--- src/rtl/pipe_ctrl.sv ---
// pipe_ctrl: 5-stage pipeline sequencing controller -- load-use bubbles, branch flushes,
// memory-wait freeze with timeout, HLT latch and saturating stall counter.
module pipe_ctrl #(
    parameter int MEM_TIMEOUT = 16,
    parameter int CNT_W       = 16
) (
    input  logic             clk,
    input  logic             rst_n,
    input  logic [3:0]       rdReg1_ID,
    input  logic [3:0]       rdReg2_ID,
    input  logic             use1_ID,
    input  logic             use2_ID,
    input  logic [3:0]       wrReg_EX,
    input  logic             memRd_EX,
    input  logic             br_taken_EX,
    input  logic             mem_req_MEM,
    input  logic             mem_rdy,
    input  logic             hlt_WB,
    output logic             pc_hold,
    output logic             ifid_hold,
    output logic             idex_hold,
    output logic             exmem_hold,
    output logic             ifid_flush,
    output logic             idex_flush,
    output logic             memwb_bubble,
    output logic             halted,
    output logic             mem_err,
    output logic [CNT_W-1:0] stall_cnt
);
    localparam int WC_W = $clog2(MEM_TIMEOUT + 1);

    typedef enum logic [1:0] {RUN = 2'd0, MEMWAIT = 2'd1, HALT = 2'd2} state_t;

    state_t            state_q, state_d;
    logic [WC_W-1:0]   wait_q, wait_d;
    logic              halted_q, halted_d;
    logic              err_q, err_d;
    logic [CNT_W-1:0]  cnt_q, cnt_d;
    logic              memwait, lduse, timeout, frozen, any_ctl;

    assign memwait = mem_req_MEM & ~mem_rdy;
    // R0 is hardwired zero, so a load targeting it never creates a real dependency
    assign lduse   = memRd_EX & (wrReg_EX != 4'd0) &
                     ((use1_ID & (rdReg1_ID == wrReg_EX)) | (use2_ID & (rdReg2_ID == wrReg_EX)));
    assign timeout = memwait & (wait_q == WC_W'(MEM_TIMEOUT - 1));
    assign frozen  = (state_q == HALT) | memwait;

    always_comb begin
        pc_hold      = 1'b0;
        ifid_hold    = 1'b0;
        idex_hold    = 1'b0;
        exmem_hold   = 1'b0;
        ifid_flush   = 1'b0;
        idex_flush   = 1'b0;
        memwb_bubble = 1'b0;
        if (!rst_n) begin
            ifid_flush = 1'b1;
            idex_flush = 1'b1;
        end else if (frozen) begin
            pc_hold      = 1'b1;
            ifid_hold    = 1'b1;
            idex_hold    = 1'b1;
            exmem_hold   = 1'b1;
            memwb_bubble = 1'b1;
        end else if (br_taken_EX) begin
            ifid_flush = 1'b1;
            idex_flush = 1'b1;
        end else if (lduse) begin
            pc_hold    = 1'b1;
            ifid_hold  = 1'b1;
            idex_flush = 1'b1;
        end
    end

    assign any_ctl = pc_hold | ifid_hold | idex_hold | exmem_hold | ifid_flush | idex_flush;

    always_comb begin
        state_d = state_q;
        err_d   = err_q;
        wait_d  = (memwait && state_q != HALT) ? wait_q + 1'b1 : '0;
        if (state_q != HALT) begin
            if (timeout) begin
                state_d = HALT;
                err_d   = 1'b1;
            end else if (memwait) begin
                state_d = MEMWAIT;
            end else if (hlt_WB) begin
                state_d = HALT;
            end else begin
                state_d = RUN;
            end
        end
        halted_d = halted_q | (state_d == HALT);
        cnt_d    = (any_ctl && state_q != HALT && cnt_q != '1) ? cnt_q + 1'b1 : cnt_q;
    end

    always_ff @(posedge clk) begin
        if (!rst_n) begin
            state_q  <= RUN;
            wait_q   <= '0;
            halted_q <= 1'b0;
            err_q    <= 1'b0;
            cnt_q    <= '0;
        end else begin
            state_q  <= state_d;
            wait_q   <= wait_d;
            halted_q <= halted_d;
            err_q    <= err_d;
            cnt_q    <= cnt_d;
        end
    end

    assign halted    = halted_q;
    assign mem_err   = err_q;
    assign stall_cnt = cnt_q;
endmodule

--- config.mk ---
export PLATFORM = asap7
export DESIGN_NAME = pipe_ctrl
export DESIGN_NICKNAME = d
export VERILOG_FILES = /design/src/rtl/pipe_ctrl.sv
export SDC_FILE = /design/constraint.sdc
export NUM_CORES = 1
export LEC_CHECK = 0
export ABC_AREA = 1
export BUFFER_PORTS_ARGS = -buffer_cell BUFx2_ASAP7_75t_R
export CORE_AREA = 1 1 8.6 8.8
export CORNER = TC
export DETAILED_ROUTE_END_ITERATION = 7
export DIE_AREA = 0 0 9.6 9.8
export HOLD_SLACK_MARGIN = 10.0
export PLACE_DENSITY = 0.69
export SLEW_MARGIN = 20
export SYNTH_ARGS = -nofsm -noshare
export SYNTH_HDL_FRONTEND = slang
export SYNTH_SLANG_ARGS = --single-unit
export TNS_END_PERCENT = 50
--- constraint.sdc ---
# times in ps, capacitances in fF
create_clock -name clk -period 860 [get_ports clk]
set_clock_uncertainty 15 [all_clocks]
set_input_delay 129 -clock clk [delete_from_list [all_inputs] [get_ports clk]]
set_output_delay 129 -clock clk [all_outputs]
set_load 1 [all_outputs]
==> flow_metrics.tcl, run 1 <==
set metrics [dict create \
    syn_nets 220 \
    crit_slowest_cell "INVx1" \
    holdCritPathClass "reg2reg" \
    syn_to_final_growth_pct 19.0 \
    n_antenna_cell 0 \
    rows 28 \
    p_per_area_nw_per_um2 2250 \
    vias 1635 \
    critPathTopFamily "buffers and inverters" \
    startpoint_type "input pin" \
    hpwlAfterDp_um 319 \
    wl_um 392 \
    r2r_cells 10 \
    arrival_ps 375 \
    cp.required_ps 716 \
    ys_warn_count 1 \
    cts_buffer_depth 2 \
    slew_headroom_pct 30.3 \
    routedWlPerCell_um 1.31 \
    worstPathMaxFanout 19 \
    worst_pin_slew_ps 223 \
    dieHeight_um 9.80 \
    timing.final.crit_share_pct 60.4 \
    finalMaxSlewViolations 0 \
    syn-cell-area_um2 25.3 \
    critPathMaxStageDelay_ps 101 \
    grt_pass1_vias 1637 \
    fin_util_pct 52.6 \
    synth_async_sr_flop_share_pct 0 \
    drt_iter0_markers 14 \
    grt-ovfl-total 0 \
    io_pins 46 \
    cellLeakagePower_nw 25.7 \
    finalHoldViolations 0 \
    coreArea_um2 57.2 \
    cts_setup_buffers 0 \
    fin_nets 265 \
    dieWidth_um 9.60 \
    status "finished clean" \
    grt_start_max_net_pins 20 \
    cp_common_cell "BUFx2" \
    crit_type "in2out" \
    drc 0 \
    drtPass1Iterations 3 \
    hold_buffers 0 \
    ctsResizeCount 0 \
    cts.reportedPaths.clkPinSlew_ps 41 \
    fmax_ghz 1.93 \
    cp_num_buf_inv 3 \
    path_depth 5 \
    report.final.setup_viol 0 \
    ir_drop_v 0.000588 \
    crit_chain "BUFx2 > INVx1 > NOR2x1 > AO21x1 > BUFx2" \
    final_antenna_net_count 0 \
    htreeDepth 1 \
    yosysSeqAreaShare_pct 28.8 \
    avgViaCountPerCell 5.47 \
    worstSkewPairLatency_ps 50 \
    fin_crit_ps 519 \
    track_usage_pct 5.49 \
    syn_avg_cell_area_um2 0.127 \
    maxCapViolCount 0 \
    gp_congestion 0.512 \
    die-area_um2 94.1 \
    root_buffer "BUFx2" \
    holdPathStages 1 \
    synth.ff_latch_count 25 \
    endpoint_kind "output pin" \
    grt_setup_unrepaired "false" \
    tns_ps 0 \
    synth_flop_cell "DFFHQNx1" \
    yosys.cell_types.count 23 \
    grt_pass1_wl_um 668 \
    cts.sinks 25 \
    io_buffers 45 \
    tritoncts "done" \
    drive_gt1_share_pct 40.3 \
    synthCells 199 \
    start_util_pct 44.2 \
    numCtsBuffers 3 \
    holdWs_ps 42.9 \
]
[worst reg2reg max path: stages (launching register included)]
cell and delay, ps:
DFFHQNx1 80, NOR2x2 30, NAND2x2 30, NOR3x2 28, NAND3x2 27, OAI21x1 70, AOI21x1 78, BUFx6f 41
BUFx6f 28, NAND2x2 12, AOI21x1 12
[cell usage in the layout, fill, tap and decap left out, types with 4 or more instances in the layout]
master,n
BUFx2,49
INVx1,35
DFFHQNx1,25
AOI21x1,20
NOR2x1,19
XOR2x2,19
OAI21x1,17
NAND2x2,12
NAND2x1,12
AND3x1,7
OA21x2,5
AND2x2,4
AO21x1,4
[worst paths after layout]
check,from,endpoint,slack (ps)
worst max-delay path,rst_n,pc_hold,341
worst min-delay path,stall_cnt[15]$_SDFFE_PN0P_,stall_cnt[15]$_SDFFE_PN0P_,43
worst max register to register,stall_cnt[0]$_SDFFE_PN0P_,stall_cnt[14]$_SDFFE_PN0P_,394
worst min register to register,stall_cnt[15]$_SDFFE_PN0P_,stall_cnt[15]$_SDFFE_PN0P_,43
[cells in the mapped netlist, types with 2 or more instances]
library cell,number,area (um^2)
AND2x2,4,0.350
BUFx2,6,0.437
NAND3x1,2,0.321
XOR2x2,19,3.05
NAND2x2,12,1.75
INVx1,35,1.53
AOI21x1,20,2.33
XNOR2x2,2,0.321
AND3x1,7,0.612
NOR2x1,19,1.66
NOR2x2,2,0.292
AO21x1,4,0.350
NAND2x1,12,1.05
OAI21x1,17,1.98
DFFHQNx1,25,7.29
OA21x2,5,0.510
NOR3x1,2,0.321
[through the flow]
| stage | std cells | instance area (um^2) | power [mW] | setup WS [ps] |
|---|---|---|---|---|
| floorplan | 199 | 25.3 | 0.0504 | 444 |
| global placement | 293 | 29.5 | 0.0535 | 331 |
| detailed placement | 295 | 29.8 | 0.0544 | 338 |
| CTS | 299 | 30.1 | 0.0679 | 337 |
| global route | 299 | 30.1 | 0.0696 | 325 |
| finish | 299 | 30.1 | 0.0676 | 341 |
[state kept, by name, indices dropped and copies added (netlist names)]
name       cells
state_q        2
stall_cnt     16
halted         1
wait_q         5
mem_err        1
[per-layer routing]
metal / track usage [%] / part of all wire, % / vias to the layer above / wire length [um]
M1: - / - / 702 / -
M2: 11.4 / 38 / 845 / 147
M3: 10.4 / 47 / 63 / 183
M4: 3.13 / 9.9 / 25 / 39
M5: 2.05 / 5.1 / 0 / 20
M6: 0 / 0 / 0 / 0
M7: 0 / 0 / - / 0
[cell type report]
| type | instances | area, um^2 |
|---|---|---|
| clock buffer | 4 | 0.292 |
| fill | 306 | 27.1 |
| inverter | 36 | 1.60 |
| multi-input combinational | 131 | 15.7 |
| sequential | 25 | 7.29 |
| tap | 56 | 1.63 |
| timing repair buffer | 47 | 3.57 |
[cell families (layout without fill, tap and decap cells)]
| family | after synthesis | count (layout) | synth area share, % |
|---|---|---|---|
| compound gates | 47 | 47 | 20.9 |
| xor+xnor | 21 | 21 | 13.3 |
| buf+inv | 43 | 87 | 9.11 |
| flops | 25 | 25 | 28.8 |
| simple gates | 63 | 63 | 27.8 |
[power breakdown]
group / switching, mW / total [mW] / internal, mW
registers: 0.000801 / 0.0360 / 0.0351
logic: 0.00948 / 0.0167 / 0.00721
clock network: 0.0102 / 0.0150 / 0.00477
total: 0.0205 / 0.0676 / 0.0471
Note: power is estimated with default switching activity, not from simulation.
==> run 2, diff against run 1 <==
--- a/config.mk
+++ b/config.mk
@@ -12,7 +12,7 @@
 export DETAILED_ROUTE_END_ITERATION = 7
 export DIE_AREA = 0 0 9.6 9.8
 export HOLD_SLACK_MARGIN = 10.0
-export PLACE_DENSITY = 0.69
+export PLACE_DENSITY = 0.71
 export SLEW_MARGIN = 20
 export SYNTH_ARGS = -nofsm -noshare
 export SYNTH_HDL_FRONTEND = slang
==> constraint.sdc (replaced) <==
# times in ps, capacitances in fF
create_clock -name clk -period 445 [get_ports clk]
set_clock_uncertainty 15 [all_clocks]
set_input_delay 66.75 -clock clk [delete_from_list [all_inputs] [get_ports clk]]
set_output_delay 66.75 -clock clk [all_outputs]
set_load 1 [all_outputs]
==> flow_metrics.tcl, run 2 (same netlist as run 1, synthesis figures left out) <==
set metrics [dict create \
    slew_headroom_pct 51.3 \
    routedWlPerCell_um 1.29 \
    start_util_pct 44.2 \
    drtPass1Iterations 2 \
    hold-path-endpoint "wait_q[0]$_SDFF_PN0_" \
    hpwlAfterDp_um 318 \
    fin_crit_ps 323 \
    endpoint_kind "flop" \
    final_antenna_net_count 0 \
    reg2reg_to "stall_cnt[12]$_SDFFE_PN0P_" \
    fill_cells 305 \
    htreeDepth 1 \
    avgViaCountPerCell 5.47 \
    root_buffer "BUFx2" \
    holdWs_ps 21.6 \
    coreArea_um2 57.2 \
    finalHoldViolations 0 \
    fin_nets 266 \
    die-area_um2 94.1 \
    io_pins 46 \
    r2r_start "stall_cnt[0]$_SDFFE_PN0P_" \
    n_antenna_cell 0 \
    cts_buffer_depth 2 \
    startpoint_type "flop" \
    finalMaxSlewViolations 0 \
    r2r_setup_slack_ps 122 \
    cp.required_ps 464 \
    drive_gt1_share_pct 40.6 \
    grt_setup_unrepaired "false" \
    drt_iter0_markers 45 \
    gp_congestion 0.508 \
    report.final.setup_viol 0 \
    track_usage_pct 5.48 \
    worstPathMaxFanout 16 \
    multi_input_area_um2 15.7 \
    grt_pass1_vias 1705 \
    grt_pass1_wl_um 681 \
    status "finished clean" \
    ctsResizeCount 0 \
    p_per_area_nw_per_um2 4310 \
    final_common_cell "BUFx2" \
    rows 28 \
    min_from "rst_n" \
    arrival_ps 342 \
    numCtsBuffers 3 \
    worst_pin_slew_ps 156 \
    cts_setup_buffers 0 \
    cellLeakagePower_nw 25.8 \
    cts.reportedPaths.clkPinSlew_ps 42 \
    holdCritPathClass "in2reg" \
    dieHeight_um 9.80 \
    fmax_ghz 3.09 \
    syn_to_final_growth_pct 19.1 \
    place_area_um2 29.8 \
    ir_drop_v 0.00136 \
    wl_um 388 \
    seq_area_um2 7.29 \
    maxCapViolCount 0 \
    cts.sinks 25 \
    grt-ovfl-total 0 \
    tritoncts "done" \
    final_area_um2 30.1 \
    hold_buffers 0 \
    crit_type "reg2reg" \
    r2r_cells 9 \
    largest_reg_flops 16 \
    vias 1641 \
    mostFrequentLayoutCells "BUFx2, INVx1, DFFHQNx1" \
    io_buffers 45 \
    worstSkewPairLatency_ps 50 \
    timing.final.crit_share_pct 72.7 \
    dieWidth_um 9.60 \
    holdPathStages 2 \
    grt_start_max_net_pins 17 \
    tns_ps 0 \
    fin_util_pct 52.7 \
    drc 0 \
]
==> run 2: changes by cell type in the layout (fill, tap and decap cells not counted) <==
cell    before  now
BUFx3        0    2
BUFx6f       2    1
==> run 2: layout make-up <==
cell class	instances	area share, %
Tap cell	56	5.42
Sequential cell	25	24.2
Timing Repair Buffer	48	12.0
Clock buffer	4	0.969
Inverter	36	5.33
Multi-Input combinational cell	131	52.1
==> run 2: worst max-delay path by stage <==
stage | startpoint | endpoint | slack [ps]
after floorplan | stall_cnt[0]$_SDFFE_PN0P_ | stall_cnt[0]$_SDFFE_PN0P_ | 94
after global placement | wrReg_EX[0] | stall_cnt[12]$_SDFFE_PN0P_ | 115
after detailed placement | wrReg_EX[0] | stall_cnt[0]$_SDFFE_PN0P_ | 114
after CTS | stall_cnt[0]$_SDFFE_PN0P_ | stall_cnt[12]$_SDFFE_PN0P_ | 119
after global routing | stall_cnt[0]$_SDFFE_PN0P_ | stall_cnt[12]$_SDFFE_PN0P_ | 106
final | stall_cnt[0]$_SDFFE_PN0P_ | stall_cnt[12]$_SDFFE_PN0P_ | 122
==> run 2: layer usage <==
| layer | global-route usage (%) | vias up | wire length, um |
|---|---|---|---|
| M1 | - | 704 | - |
| M2 | 10.7 | 844 | 140 |
| M3 | 11.1 | 61 | 194 |
| M4 | 2.42 | 32 | 28 |
| M5 | 2.41 | 0 | 25 |
| M6 | 0 | 0 | 0 |
| M7 | 0 | - | 0 |
==> run 2: stage by stage <==
step                power, mW  instances  worst slack, ps
floorplan              0.0974        199             93.6
global placement        0.105        296              115
detailed placement      0.105        296              114
CTS                     0.131        300              119
global route            0.134        300              106
finish                  0.130        300              122
==> run 2: critical path: stages (launching register included) <==
cell and delay (ps):
DFFHQNx1 79, NOR2x2 29, NAND2x2 29, NOR3x2 26, NAND3x2 25, OAI21x1 17
AOI21x1 17, BUFx6f 36, NAND2x1 15, AOI21x1 14
==> run 2: where the power goes <==
part           internal [mW]  leakage [nW]  switching, mW
Sequential            0.0679          5.51        0.00151
Clock                0.00921         0.273         0.0192
Combinational         0.0136          20.0         0.0183
==> run 3, diff against run 2 <==
==> constraint.sdc (replaced) <==
# times in ps, capacitances in fF
create_clock -name clk -period 290 [get_ports clk]
set_clock_uncertainty 15 [all_clocks]
set_input_delay 43.5 -clock clk [delete_from_list [all_inputs] [get_ports clk]]
set_output_delay 43.5 -clock clk [all_outputs]
set_load 1 [all_outputs]
==> flow_metrics.tcl, run 3 (same netlist as run 1, synthesis figures left out) <==
set metrics [dict create \
    status "finished clean" \
    critPathMaxStageDelay_ps 56 \
    worstSkewPairLatency_ps 50 \
    crit_chain "INVx1 > NAND2x2 > AND2x4 > NOR2x2 > AO21x1 > BUFx2" \
    tritoncts "done" \
    mostFrequentLayoutCells "BUFx2, INVx1, DFFHQNx1" \
    crit_slowest_cell "DFFHQNx1" \
    finalHoldViolations 0 \
    startpoint_type "flop" \
    worstPathMaxFanout 5 \
    numCtsBuffers 3 \
    gp_congestion 0.504 \
    coreArea_um2 57.2 \
    setup_slack_ps 5.49 \
    rows 28 \
    wl_m2_um 140 \
    n_antenna_cell 0 \
    critPathTopFamily "simple AND/OR/NAND/NOR gates" \
    holdWs_ps 11.2 \
    power_frac_seq_pct 51.7 \
    fin_util_pct 55.7 \
    drive_gt1_share_pct 45.0 \
    place_area_um2 30.9 \
    die-area_um2 94.1 \
    clkPwrFrac_pct 21.2 \
    final_area_um2 31.8 \
    crit_type "reg2out" \
    root_buffer "BUFx2" \
    place_inst 307 \
    intPower_uw 144 \
    grt_pass1_wl_um 676 \
    grt-ovfl-total 0 \
    final_antenna_net_count 0 \
    grt_pass1_vias 1712 \
    netSwitchingFraction_pct 29.8 \
    track_usage_pct 5.52 \
    p_per_area_nw_per_um2 6440 \
    syn_to_final_growth_pct 26.0 \
    io_buffers 45 \
    grt_setup_unrepaired "true" \
    combPwrFrac_pct 27.1 \
    cts_buffer_depth 2 \
    arrival_ps 226 \
    io_pins 46 \
    cp.required_ps 232 \
    layout.cells.non_filler 316 \
    avgViaCountPerCell 5.44 \
    report.final.setup_viol 0 \
    ir_drop_v 0.00215 \
    tns_ps 0 \
    finalMaxSlewViolations 0 \
    dieHeight_um 9.80 \
    hpwlAfterDp_um 334 \
    start_util_pct 44.2 \
    maxCapViolCount 0 \
    wl_um 395 \
    htreeDepth 1 \
    fmax_ghz 3.51 \
    pre_cts_slack_ps 5.51 \
    timing.final.crit_share_pct 98.1 \
    slew_headroom_pct 75.9 \
    p_switching_uw 61.1 \
    final_common_cell "BUFx2" \
    worst_pin_slew_ps 77.0 \
    drt_iter0_markers 18 \
    dieWidth_um 9.60 \
    fill_cells 321 \
    top_layer "M5" \
    vias 1719 \
    cellLeakagePower_nw 29.0 \
    wl_m4_um 30 \
    cts.reportedPaths.clkPinSlew_ps 38 \
    dr_wl_m3_um 195 \
    holdCritPathClass "in2reg" \
    fin_nets 282 \
    cp_num_buf_inv 2 \
    power_uw 205 \
    drc 0 \
    endpoint_kind "output pin" \
    largest_reg_flops 16 \
    fin_crit_ps 285 \
    drtPass1Iterations 2 \
    grt_start_max_net_pins 18 \
    cts.sinks 25 \
    routedWlPerCell_um 1.25 \
]
==> run 3: final timing paths <==
path / startpoint / endpoint / slack (ps) / depth (start not counted)
min: rst_n / state_q[1]$_SDFF_PN0_ / 11 / 3
max reg2reg: stall_cnt[1]$_SDFFE_PN0P_ / stall_cnt[14]$_SDFFE_PN0P_ / 11 / 9
min reg2reg: stall_cnt[15]$_SDFFE_PN0P_ / stall_cnt[15]$_SDFFE_PN0P_ / 42 / 1
max: state_q[1]$_SDFF_PN0_ / pc_hold / 5 / 6
==> run 3: worst reg2reg max path, delay by kind of cell (launching register included) <==
family	cells	stage delay, ps
simple gates	6	101
flops	1	73
xor+xnor	1	38
buf+inv	1	25
compound gates	1	12
==> run 3: final cells by class <==
type                       instances  area [um^2]  area share [%]
inverter                          36         1.60            5.04
timing repair buffer              64         5.16            16.2
multi-input combinational        131         15.9            49.8
clock buffer                       4        0.292           0.916
sequential                        25         7.29            22.9
tap                               56         1.63            5.13
==> run 3: power groups by stage <==
stage	Combinational (mW)	Clock, mW	Sequential [mW]
after floorplan	0.0383	0	0.111
after global placement	0.0531	0	0.111
after detailed placement	0.0534	0	0.111
after CTS	0.0545	0.0442	0.106
after global routing	0.0585	0.0462	0.106
final	0.0557	0.0434	0.106
==> run 3: metal layers <==
layer / up-vias / GRT usage [%]
M1: 736 / -
M2: 878 / 11.0
M3: 71 / 10.7
M4: 34 / 2.60
M5: 0 / 2.81
M6: 0 / 0
M7: - / 0
==> run 3: timing repair <==
| action | in CTS | in global routing |
|---|---|---|
| hold buffers | 1 | 0 |
| setup buffers | 0 | 4 |
| gates resized for setup | 2 | 2 |
| endpoints found under the setup margin | 2 | 5 |
| pin swaps | 0 | 5 |
| endpoints found under the hold margin | 3 | 0 |
